===== src/rtl/digit_scan_pkg.sv =====
// Shared types and constants for the multiplexed-digit scan controller.
// Holds the FSM encoding, default timing constants and the counter sizing helper.
package digit_scan_pkg;

  localparam int unsigned NUM_DIGITS    = 4;
  localparam int unsigned SEL_W         = 2;
  localparam int unsigned DWELL_DEFAULT = 1000;
  localparam int unsigned BLANK_DEFAULT = 16;

  typedef logic [SEL_W-1:0]      sel_t;
  typedef logic [NUM_DIGITS-1:0] mask_t;

  typedef enum logic [1:0] {
    ST_IDLE  = 2'd0,
    ST_SHOW  = 2'd1,
    ST_BLANK = 2'd2
  } scan_state_e;

  // Counter must reach max(dwell, blank)-1; never narrower than one bit.
  function automatic int unsigned cnt_width(input int unsigned dwell, input int unsigned blank);
    int unsigned max_cnt;
    max_cnt = (dwell > blank) ? dwell : blank;
    return (max_cnt > 1) ? $clog2(max_cnt) : 1;
  endfunction

endpackage


===== src/rtl/digit_scan_ctrl_if.sv =====
// Control/status bundle between the scan controller and its parent.
// The parent (master) drives enable and mask; the controller (slave) drives the demux.
interface digit_scan_ctrl_if;
  import digit_scan_pkg::*;

  logic  en;
  mask_t digit_mask;
  sel_t  sel;
  logic  out_en;
  logic  frame_tick;

  modport master (
    output en,
    output digit_mask,
    input  sel,
    input  out_en,
    input  frame_tick
  );

  modport slave (
    input  en,
    input  digit_mask,
    output sel,
    output out_en,
    output frame_tick
  );

endinterface


===== src/rtl/scan_next_sel.sv =====
// Cyclic search for the next set mask bit strictly after cur_i (3 wraps to 0).
// wrap_o flags that the found index is <= cur_i; found_o is low for an empty mask.
module scan_next_sel
  import digit_scan_pkg::*;
(
  input  sel_t  cur_i,
  input  mask_t mask_i,
  output sel_t  next_o,
  output logic  wrap_o,
  output logic  found_o
);

  localparam int unsigned SUM_W = SEL_W + 1;

  logic [SUM_W-1:0] sum;

  // The carry out of cur_i + k is exactly the wrap condition for k in 1..NUM_DIGITS.
  always_comb begin
    next_o  = cur_i;
    wrap_o  = 1'b0;
    found_o = 1'b0;
    sum     = '0;
    for (int unsigned k = 1; k <= NUM_DIGITS; k++) begin
      sum = {1'b0, cur_i} + SUM_W'(k);
      if (!found_o && mask_i[sum[SEL_W-1:0]]) begin
        found_o = 1'b1;
        next_o  = sum[SEL_W-1:0];
        wrap_o  = sum[SEL_W];
      end
    end
  end

endmodule


===== src/rtl/digit_scan_ctrl.sv =====
// Time-multiplexed digit scan: shows each enabled digit for DWELL cycles with
// BLANK dark cycles between digits, and pulses frame_tick when the scan wraps.
module digit_scan_ctrl
  import digit_scan_pkg::*;
#(
  parameter int unsigned DWELL = DWELL_DEFAULT,
  parameter int unsigned BLANK = BLANK_DEFAULT
) (
  input  logic             clk,
  input  logic             rst,
  digit_scan_ctrl_if.slave scan_if
);

  localparam int unsigned CNT_W = cnt_width(DWELL, BLANK);

  scan_state_e      state_q, state_d;
  logic [CNT_W-1:0] cnt_q, cnt_d;
  sel_t             sel_q, sel_d;
  logic             out_en_q, out_en_d;
  logic             tick_q, tick_d;

  sel_t  search_cur;
  sel_t  next_sel;
  logic  next_wrap;
  logic  next_found;
  logic  dwell_done;
  logic  blank_done;

  // From IDLE, searching after index 3 yields the lowest set index.
  assign search_cur = (state_q == ST_IDLE) ? SEL_W'(NUM_DIGITS - 1) : sel_q;
  assign dwell_done = (cnt_q == CNT_W'(DWELL - 1));
  assign blank_done = (cnt_q == CNT_W'(BLANK - 1));

  scan_next_sel u_next (
    .cur_i   (search_cur),
    .mask_i  (scan_if.digit_mask),
    .next_o  (next_sel),
    .wrap_o  (next_wrap),
    .found_o (next_found)
  );

  always_ff @(posedge clk or posedge rst) begin
    if (rst) begin
      state_q  <= ST_IDLE;
      cnt_q    <= '0;
      sel_q    <= '0;
      out_en_q <= 1'b0;
      tick_q   <= 1'b0;
    end else begin
      state_q  <= state_d;
      cnt_q    <= cnt_d;
      sel_q    <= sel_d;
      out_en_q <= out_en_d;
      tick_q   <= tick_d;
    end
  end

  // Mask is only consulted at the IDLE->SHOW and BLANK->SHOW decisions; sel moves only
  // on entry to SHOW, while out_en is still low, so an active output never glitches.
  always_comb begin
    state_d  = state_q;
    cnt_d    = cnt_q;
    sel_d    = sel_q;
    out_en_d = out_en_q;
    tick_d   = 1'b0;

    if (!scan_if.en) begin
      state_d  = ST_IDLE;
      cnt_d    = '0;
      sel_d    = '0;
      out_en_d = 1'b0;
    end else begin
      unique case (state_q)
        ST_IDLE: begin
          cnt_d    = '0;
          sel_d    = '0;
          out_en_d = 1'b0;
          if (next_found) begin
            state_d  = ST_SHOW;
            sel_d    = next_sel;
            out_en_d = 1'b1;
          end
        end

        ST_SHOW: begin
          if (dwell_done) begin
            state_d  = ST_BLANK;
            cnt_d    = '0;
            out_en_d = 1'b0;
          end else begin
            cnt_d = cnt_q + CNT_W'(1);
          end
        end

        ST_BLANK: begin
          if (blank_done) begin
            cnt_d = '0;
            if (next_found) begin
              state_d  = ST_SHOW;
              sel_d    = next_sel;
              out_en_d = 1'b1;
              tick_d   = next_wrap;
            end else begin
              state_d  = ST_IDLE;
              sel_d    = '0;
              out_en_d = 1'b0;
            end
          end else begin
            cnt_d = cnt_q + CNT_W'(1);
          end
        end

        default: begin
          state_d  = ST_IDLE;
          cnt_d    = '0;
          sel_d    = '0;
          out_en_d = 1'b0;
        end
      endcase
    end
  end

  assign scan_if.sel        = sel_q;
  assign scan_if.out_en     = out_en_q;
  assign scan_if.frame_tick = tick_q;

endmodule


===== src/flat_wrapper.sv =====
// flat-port wrapper written by rule: the top's interface ports become plain ports
module digit_scan_ctrl_flat import digit_scan_pkg::*;
#(
  parameter int unsigned DWELL = DWELL_DEFAULT,
  parameter int unsigned BLANK = BLANK_DEFAULT
)
  (clk, rst, scan_if_en, scan_if_digit_mask, scan_if_sel, scan_if_out_en, scan_if_frame_tick);
  digit_scan_ctrl_if scan_if_i ();
  input  logic clk;
  input  logic rst;
  input wire logic [$bits(scan_if_i.en)-1:0] scan_if_en;
  input wire logic [$bits(scan_if_i.digit_mask)-1:0] scan_if_digit_mask;
  output wire logic [$bits(scan_if_i.sel)-1:0] scan_if_sel;
  output wire logic [$bits(scan_if_i.out_en)-1:0] scan_if_out_en;
  output wire logic [$bits(scan_if_i.frame_tick)-1:0] scan_if_frame_tick;
  assign scan_if_i.en = scan_if_en;
  assign scan_if_i.digit_mask = scan_if_digit_mask;
  assign scan_if_sel = scan_if_i.sel;
  assign scan_if_out_en = scan_if_i.out_en;
  assign scan_if_frame_tick = scan_if_i.frame_tick;
  digit_scan_ctrl #(.DWELL(DWELL), .BLANK(BLANK)) u_core (.clk(clk), .rst(rst), .scan_if(scan_if_i));
endmodule

===== config.mk =====
export PLATFORM = asap7
export DESIGN_NAME = digit_scan_ctrl_flat
export DESIGN_NICKNAME = d
export VERILOG_FILES = /design/src/rtl/digit_scan_pkg.sv /design/src/rtl/digit_scan_ctrl_if.sv /design/src/rtl/scan_next_sel.sv /design/src/rtl/digit_scan_ctrl.sv /design/src/flat_wrapper.sv
export SDC_FILE = /design/constraint.sdc
export NUM_CORES = 1
export LEC_CHECK = 0
export BUFFER_PORTS_ARGS = -buffer_cell BUFx2_ASAP7_75t_R
export CAP_MARGIN = 20
export CORE_ASPECT_RATIO = 0.75
export CORE_MARGIN = 1
export CORE_UTILIZATION = 55
export CORNER = WC
export DETAILED_ROUTE_END_ITERATION = 10
export PLACE_DENSITY = 0.83
export SLEW_MARGIN = 40
export SYNTH_ARGS = -nofsm -noshare
export SYNTH_HDL_FRONTEND = slang
export SYNTH_HIERARCHICAL = 1
export SYNTH_MINIMUM_KEEP_SIZE = 0
export SYNTH_SLANG_ARGS = --single-unit

===== constraint.sdc =====
# times in ps, capacitances in fF
create_clock -name clk -period 450 [get_ports clk]
set_input_delay 0 -clock clk [delete_from_list [all_inputs] [get_ports clk]]
set_output_delay 0 -clock clk [all_outputs]
set_load 5 [all_outputs]

==> results by group, run 1 <==
Clock tree
  • Clock Pin Slew Worst Setup and Hold Paths: 43 ps
  • Clock buffer count from CTS: 3
  • Clock latency on the worst-skew pair: between 60 and 70 ps
  • CTS tree: done
  • Root Buffer: BUFx2
  • Max Buffers Root-to-Sink: 2
  • H-tree depth: 1
  • CTS resizes: 0
  • CTS Sinks: 16

Floorplanning
  • Die W: between 7 and 8 um
  • Io pins: 11
  • Die Area: approximately 50 um^2
  • Chip Height: 6.34 um
  • Core Box Area: ~23 um^2
  • Row count: 15
  • Initial core utilization: 0.595

Detailed routing
  • M2 wire length: ~94 um
  • Routed WL: 250 um
  • WL M3: 123 um
  • Residual DRC count: 0
  • Vias: 1017
  • Routed wl M4: 24 um
  • Vias per cell: around 6.3
  • Routed WL per cell: 1.55 um
  • Initial DRC Count: 33
  • Top Layer Used: M5
  • 1st-pass router iterations: 3
  • DRT antenna net count: 0

Timing
  • Unrepaired setup endpoints after global routing: no
  • Clock Skews: 5.32 ps
  • F_max: 2.31 GHz
  • Crit path time final: between 400 and 500 ps
  • Setup Viol. Count Final: 0
  • Final period utilization: 0.963
  • Final Hold Fails: 0
  • Worst slew margin: 0.672
  • Max Slew Vio Count: 0
  • Setup TNS: 0 ps
  • Worst-Margin Slew: 105 ps

Critical path
  • Cell repeated most along the worst path: OR5x1
  • Crit-path slowest cell: DFFASRHQNx1
  • Bufs and invs on worst path: 0
  • CP Capture Type: register
  • Startpoint Class: register
  • Critical Path RT: 487 ps
  • Crit path max fanout: 7
  • Arr. time, crit path: 470 ps
  • Crit Path Class: reg2reg
  • Worst path max stage delay: 132 ps
  • Crit path max-delay family: simple AND/OR/NAND/NOR gates
  • CP Cell Sequence: OR5x1 > OR5x1 > XOR2x2 > AND2x2

Synthesis
  • Post-synth top area cell: DFFASRHQNx1
  • Post-synth top area share: 0.440
  • Area of the mapped netlist: ~14 um^2
  • Seq/Total Area, Yosys: 0.440
  • Top FF cell, synth: DFFASRHQNx1
  • Yosys reg bits: 16
  • Syn_area_per_cell: about 0.14 um^2
  • Syn Inst Count: 97
  • List of most frequent post-synthesis cells: DFFASRHQNx1, AND3x1, INVx1, NAND2x1, AND2x2
  • Synth area leaders: DFFASRHQNx1, AND3x1, NAND2x1
  • Most numerous cell in the Yosys netlist: DFFASRHQNx1
  • YS warnings: 34
  • Ys async rst share: 1.00
  • Post-synthesis cell type count: 25

Placement
  • DP Wirelength: 192 um
  • Placed cell areas: 16.0 um^2
  • Routability cong.: 0.484
  • # port buffers: 10

Power
  • Power Density: 3980 nW/um^2
  • Peak VDD IR: 2.47 mV
  • Leak Pwr: 156 nW

GRT
  • Vias in the first global route: 942
  • Global-route usage over all layers: 0.0654
  • Largest net degree at the start of global routing: 17
  • First-pass GRT wire length: 416 um
  • GRT overflow: 0

Finish
  • Fin util: 0.719
  • Diodes inserted: 0
  • Nets: 139
  • Fin area: 16.7 um^2
  • Area Growth Syn to Fin: 20.9%
  • Share of layout cells above drive strength 1: 0.321

Run
  • Max Cap Violations: 0

Status
  • Status: complete, no violations

Min path
  • Hold Crit Class: in2async
## registers in the layout (all words and copies together) (netlist names)
signal / count
u_core/scan_if.frame_tick: 1
u_core/scan_if.out_en: 1
u_core/state_q: 2
u_core/cnt_q: 10
u_core/scan_if.sel: 2
## cell type report
cell class / count / area (um^2)
multi-input cells: 65 / 6.79
tie cells: 16 / 0.700
fillers: 120 / 6.50
repair buffers: 18 / 1.31
flip-flops and latches: 16 / 6.07
inverters: 12 / 0.539
clock buffers: 4 / 0.394
well taps: 30 / 0.875
## power breakdown
group          leakage [nW]  internal, mW  total [mW]  switching, mW
Combinational           119       0.00930      0.0215         0.0121
Clock                  6.13        0.0112      0.0212         0.0100
Sequential             30.8        0.0225      0.0237        0.00116
Total                   156        0.0430      0.0664         0.0233
## placed cells by master (no fill, tap or decap)
cell	n
AO21x1	2
AND2x2	5
AO22x2	2
INVx2	1
NAND2x1	12
OA33x2	1
INVx1	11
OAI21x1	2
OR4x2	1
BUFx2	21
AND4x1	1
AOI21x1	3
AO22x1	1
OR2x2	1
OA21x2	3
OA211x2	3
AO221x1	2
OR3x1	3
XOR2x2	3
OR4x1	3
AND3x1	12
DFFASRHQNx1	16
TIEHIx1	16
BUFx8	1
NOR3x1	1
OR5x1	4
## metrics by stage
step	instances	power, mW	setup WS (ps)	hold WS, ps
2_1_floorplan	112	0.0428	34.1	2.68
3_3_place_gp	153	0.0447	34.8	36.5
3_5_place_dp	153	0.0452	27.4	33.0
4_1_cts	161	0.0665	20.4	3.80
5_1_grt	161	0.0685	11.8	6.18
6_report	161	0.0664	16.9	3.68
## worst min-delay path, delay by kind of cell
kind	cells	cell delay, ps
buf+inv	4	120
## per-layer routing
| metal | GRT usage | vias up |
|---|---|---|
| M7 | 0 | - |
| M6 | 0 | 0 |
| M5 | 0.0165 | 0 |
| M4 | 0.0250 | 9 |
| M3 | 0.126 | 60 |
| M2 | 0.155 | 552 |
| M1 | - | 396 |
## path summary, 6_finish.rpt
kind	start	to	slack, ps	depth (start not counted)
min in group clk	scan_if_en	u_core/state_q[1]	14	4
max	u_core/cnt_q[0]	u_core/cnt_q[9]	17	4
min	rst	u_core/cnt_q[7]	4	4
max in group asynchronous	rst	u_core/state_q[0]	412	4
min reg2reg	u_core/scan_if.out_en	u_core/scan_if.out_en	100	2
max reg2reg	u_core/cnt_q[0]	u_core/cnt_q[9]	17	4
## kinds of logic (layout without fill, tap and decap cells)
family | count (synthesis) | after routing | share of synthesized area
AND/OR/NAND/NOR | 43 | 43 | 0.293
AO/OA/AOI/OAI | 19 | 19 | 0.165
other | 1 | 16 | 0.00317
flip-flops | 16 | 16 | 0.440
XOR/XNOR | 3 | 3 | 0.0349
buffers and inverters | 15 | 34 | 0.0645
## timing repair
action | in CTS | in global routing
endpoints found under the hold margin | 17 | 0
setup endpoints to repair | 0 | 0
hold buffers | 4 | 0
setup buffers | 0 | 0
Power figures use the tool's default switching activity.
==> inputs of run 2 (changes only) <==
- CTS_BUF_LIST: unset -> BUFx4_ASAP7_75t_R
- clock period: 450 -> 530 ps (I/O delays scaled with it)
==> run 2 against run 1 <==
Against the previous run:
- global-route usage barely moved
- critical path depth grew 2
- first-iteration DRC count down 12%
- register-to-register slack better by 79 ps
- core utilization fell by 0.75 points
- design area down 1.0%
- critical path type unchanged
==> results by group, run 2 (same netlist as run 1, synthesis figures left out) <==
Status
  • Status: complete, no violations

Timing
  • Final Hold Fails: 0
  • Max Slew Vio Count: 0
  • F_max: 2.31 GHz
  • Worst-Margin Slew: 100 ps
  • Final period utilization: 0.819
  • Crit path time final: 434 ps
  • Hold WS: 12.0 ps
  • Setup TNS: 0 ps
  • Worst slew margin: 0.687
  • Clock Skews: a little under 4 ps
  • Setup Viol. Count Final: 0
  • Unrepaired setup endpoints after global routing: no

Clock tree
  • Clock Pin Slew Worst Setup and Hold Paths: 29 ps
  • CTS Sinks: 16
  • Clock latency on the worst-skew pair: around 72 ps
  • Clock buffer count from CTS: 3
  • H-tree depth: 1
  • Root Buffer: BUFx4
  • Max Buffers Root-to-Sink: 2
  • CTS tree: done

GRT
  • Global-route usage over all layers: 0.0658
  • GRT overflow: 0
  • First-pass GRT wire length: 406 um
  • Largest net degree at the start of global routing: 12
  • Vias in the first global route: 937

Power
  • Leak Pwr: 152 nW
  • Logic pwr share: 0.319
  • Internal: 0.0354 mW
  • Reg power frac: 0.375
  • Net switching power: a little under 0.02 mW
  • Power Total: 0.0553 mW
  • Peak VDD IR: about 2 mV
  • Power Density: 3350 nW/um^2
  • Switching part of the total: 0.357
  • Clk network pwr share: 0.306

Floorplanning
  • Row count: 15
  • Core Box Area: roughly 23 um^2
  • Die W: 7.78 um
  • Chip Height: about 6.3 um
  • Io pins: 11
  • Die Area: 49.3 um^2
  • Initial core utilization: 0.595

Detailed routing
  • DRT antenna net count: 0
  • Routed WL per cell: 1.53 um
  • Residual DRC count: 0
  • Vias: 999
  • Initial DRC Count: 29
  • 1st-pass router iterations: 3
  • Vias per cell: around 6.3
  • Routed WL: 243 um

Critical path
  • CP Cell Sequence: AO21x1 > INVx1 > AND2x2 > OA33x2 > AO221x1 > OA21x2
  • Critical Path RT: 596 ps
  • Worst path max stage delay: 125 ps
  • Crit-path slowest cell: DFFASRHQNx1
  • CP Capture Type: register
  • Arr. time, crit path: 499 ps
  • Startpoint Class: register
  • Crit path max fanout: 8
  • Bufs and invs on worst path: 1
  • Crit path max-delay family: compound AO/OA/AOI/OAI gates
  • Crit Path Class: reg2reg

Finish
  • Highest-count cells in the layout ignoring fill and taps: BUFx2, DFFASRHQNx1, TIEHIx1, NAND2x1, AND3x1
  • Share of layout cells above drive strength 1: 0.310
  • Fillers: 129
  • Register area: 6.07 um^2
  • Fin util: 0.712
  • Register bank with the most flops: u_core/cnt_q
  • Diodes inserted: 0
  • Max reg flops: 10
  • Nets: around 140
  • Area Growth Syn to Fin: 19.7%
  • Multi-input logic area: 6.79 um^2

Placement
  • DP Wirelength: 187 um
  • Routability cong.: 0.476
  • # port buffers: 10

Min path
  • Hold Crit Class: in2reg

Run
  • Max Cap Violations: 0
==> run 2: cell types whose count changed in the layout (fill, tap and decap cells not counted) <==
cell / delta
BUFx8: -1
INVx2: +1
BUFx4: +3
BUFx2: -5
==> run 2: area by class of cell <==
cell class | count | share of cell area
Sequential cell | 16 | 0.367
Tap cell | 30 | 0.0530
Tie cell | 16 | 0.0424
Timing Repair Buffer | 16 | 0.0707
Clock buffer | 3 | 0.0186
Multi-Input combinational cell | 65 | 0.412
Clock inverter | 1 | 0.00353
Inverter | 12 | 0.0327
==> run 2: metrics by stage <==
step	cells	setup slack (ps)	cell area [um^2]
CTS	159	99.8	16.5
global route	159	85.9	16.5
floorplan	112	114	14.4
detailed placement	149	105	15.7
global placement	149	110	15.7
finish	159	96.2	16.5
==> run 2: final timing paths <==
check                                       from                        end  slack (ps)  cells past startpoint
max in group asynchronous                    rst            u_core/cnt_q[1]         433                      6
min reg2reg                u_core/scan_if.out_en      u_core/scan_if.out_en         104                      2
max reg2reg                    u_core/state_q[0]      u_core/scan_if.sel[1]          96                      6
min in group asynchronous                    rst  u_core/scan_if.frame_tick          18                      5
min                                   scan_if_en          u_core/state_q[1]          12                      4
max                            u_core/state_q[0]      u_core/scan_if.sel[1]          96                      6
==> run 2: power groups by stage <==
stage / Clock (mW) / Combinational [mW] / Sequential [mW]
5_1_grt: 0.0184 / 0.0185 / 0.0208
4_1_cts: 0.0172 / 0.0176 / 0.0207
3_3_place_gp: 0 / 0.0166 / 0.0211
2_1_floorplan: 0 / 0.0155 / 0.0209
6_report: 0.0169 / 0.0176 / 0.0207
3_5_place_dp: 0 / 0.0170 / 0.0211
==> run 2: worst min-delay path, delay by kind of cell <==
family          cells  cell delay [ps]
compound gates      1               24
buf+inv             3               84
==> run 2: layer usage <==
layer	wire length, um	track usage	vias up
M3	116	0.118	58
M5	8	0.0173	0
M7	0	0	-
M4	28	0.0285	11
M6	0	0	0
M2	90	0.163	538
M1	-	-	392
==> run 2: repair_timing <==
action / CTS / global route
gates resized for setup: 0 / 0
setup buffers: 0 / 0
hold endpoints to repair: 18 / 0
endpoints found under the setup margin: 0 / 0
hold buffers: 6 / 0
==> inputs of run 3 (changes only) <==
- CORE_UTILIZATION: 55 -> 54
- PLACE_DENSITY: 0.83 -> 0.85
- clock period: 530 -> 361 ps (I/O delays scaled with it)
==> run 3 against run 2 <==
Against the previous run:
- the run now ends with setup timing unresolved
- clock power rose by 38%
- sequential share of layout area fell by 4.4 points
- clock-buffer cell count did not move
- via count rose by 23%
- sequential power rose by 43%
- worst setup slack got worse by 120 ps
- fmax rose by 12%
- core utilization rose by 9.0 points
- wire length rose by 24%
- die area rose by 1.3%
- sequential cell count did not move
- global-route usage rose by 0.88 points
- critical endpoint is now u_core/state_q[1]
- largest power group is now combinational logic
==> results by group, run 3 (same netlist as run 1, synthesis figures left out) <==
Floorplanning
  • Io pins: 11
  • Die Area: 50.0 um^2
  • Core Box Area: 23.4 um^2
  • Row count: 15
  • Initial core utilization: 0.589
  • Die W: 7.84 um
  • Chip Height: about 6.4 um

Critical path
  • CP Capture Type: register
  • Crit-path slowest cell: DFFASRHQNx1
  • CP Cell Sequence: OR5x1 > OR5x1 > BUFx3 > NOR3x1 > OA21x2
  • Crit Path Class: reg2reg
  • Critical Path RT: 405 ps
  • Arr. time, crit path: 431 ps
  • Worst path max stage delay: 107 ps
  • Startpoint Class: register
  • Cell repeated most along the worst path: OR5x1
  • Crit path max fanout: 4

Timing
  • Hold WS: 1.96 ps
  • Unrepaired setup endpoints after global routing: yes
  • Final worst slack: -25.6 ps
  • Final Hold Fails: 0
  • Final period utilization: 1.07
  • Setup Viol. Count Final: 16
  • Worst slew margin: 0.671
  • Worst-Margin Slew: around 110 ps
  • Max Slew Vio Count: 0
  • Crit path time final: 387 ps
  • F_max: 2.59 GHz
  • Setup TNS: -264 ps
  • Clock Skews: 3.66 ps

Finish
  • Register bank with the most flops: u_core/cnt_q
  • Share of layout cells above drive strength 1: 0.452
  • Area Growth Syn to Fin: 36.0%
  • Nets: 166
  • Diodes inserted: 0
  • Commonest non-fill, non-tap cell in the layout: BUFx2
  • Max reg flops: 10
  • Highest-count cells in the layout ignoring fill and taps: BUFx2, DFFASRHQNx1, TIEHIx1, NAND2x1, AND3x1

Clock tree
  • CTS tree: done
  • CTS Sinks: 16
  • Max Buffers Root-to-Sink: 2
  • Clock latency on the worst-skew pair: 71 ps
  • Clock buffer count from CTS: 3
  • Clock Pin Slew Worst Setup and Hold Paths: between 20 and 30 ps
  • H-tree depth: 1
  • Root Buffer: BUFx4

GRT
  • GRT overflow: 0
  • First-pass GRT wire length: 474 um
  • Vias in the first global route: 1094
  • Global-route usage over all layers: 0.0746
  • Largest net degree at the start of global routing: 17

Power
  • Peak VDD IR: 2.99 mV
  • Leak Pwr: 202 nW
  • Power Density: 4520 nW/um^2

Detailed routing
  • Vias: 1228
  • Residual DRC count: 0
  • DRT antenna net count: 0
  • 1st-pass router iterations: 3
  • Vias per cell: between 6 and 7
  • Initial DRC Count: 38
  • Routed WL per cell: 1.61 um
  • Routed WL: between 300 and 400 um

Min path
  • Hold Crit Class: in2async

Run
  • Max Cap Violations: 0

Placement
  • # port buffers: 10
  • Dpl ws: -24.0 ps
  • DP Wirelength: 218 um
  • Routability cong.: around 0.48

Status
  • Violated checks: setup timing
  • Status: complete, but fails checks
-- run 3: path summary, 6_finish.rpt --
| kind | start | to | slack (ps) | cells past startpoint |
|---|---|---|---|---|
| setup / recovery | u_core/cnt_q[2] | u_core/state_q[1] | -26 | 5 |
| hold / removal | rst | u_core/scan_if.frame_tick | 2 | 4 |
| setup reg to reg | u_core/cnt_q[2] | u_core/state_q[1] | -26 | 5 |
| hold reg to reg | u_core/scan_if.out_en | u_core/scan_if.out_en | 105 | 2 |
| max in group asynchronous | rst | u_core/cnt_q[3] | 327 | 4 |
| min in group clk | scan_if_en | u_core/state_q[1] | 12 | 4 |
-- run 3: area by class of cell --
cell class / count / area (um^2)
Multi-Input combinational cell: 66 / 6.93
Sequential cell: 16 / 6.07
Fill cell: 101 / 4.64
Timing Repair Buffer: 44 / 3.30
Tap cell: 30 / 0.875
Tie cell: 16 / 0.700
Inverter: 12 / 0.598
Clock buffer: 3 / 0.306
-- run 3: layer usage --
metal / wire [um] / vias up / GRT usage
M7: 0 / - / 0
M3: 145 / 105 / 0.138
M2: 107 / 660 / 0.185
M4: 39 / 11 / 0.0265
M6: 0 / 0 / 0
M5: 9 / 0 / 0.0180
M1: - / 452 / -
-- run 3: repair_timing --
action | in CTS | in global routing
pin swaps | 12 | 7
gates resized for setup | 3 | 0
setup buffers | 5 | 2
hold buffers | 4 | 0
gates cloned | 1 | 0
endpoints found under the setup margin | 15 | 16
endpoints found under the hold margin | 19 | 0
-- run 3: power by group --
part | switching [mW] | internal, mW
registers | 0.00146 | 0.0282
clock network | 0.0117 | 0.0117
logic | 0.0169 | 0.0146
total | 0.0300 | 0.0546
-- run 3: per-stage QoR --
stage / power, mW / std cells / cell area [um^2] / utilization
6_report: 0.0848 / 187 / 18.8 / 0.802
5_1_grt: 0.0870 / 187 / 18.8 / 0.802
4_1_cts: 0.0841 / 185 / 18.6 / 0.796
3_5_place_dp: 0.0602 / 172 / 17.5 / 0.746
3_3_place_gp: 0.0592 / 172 / 17.5 / 0.746
2_1_floorplan: 0.0541 / 112 / 14.5 / -
-- run 3: critical path, delay by kind of cell, from the launching register on --
kind | cells | cell delay (ps)
AND/OR/NAND/NOR | 3 | 182
AO/OA/AOI/OAI | 1 | 32
flip-flops | 1 | 107
buffers and inverters | 1 | 40
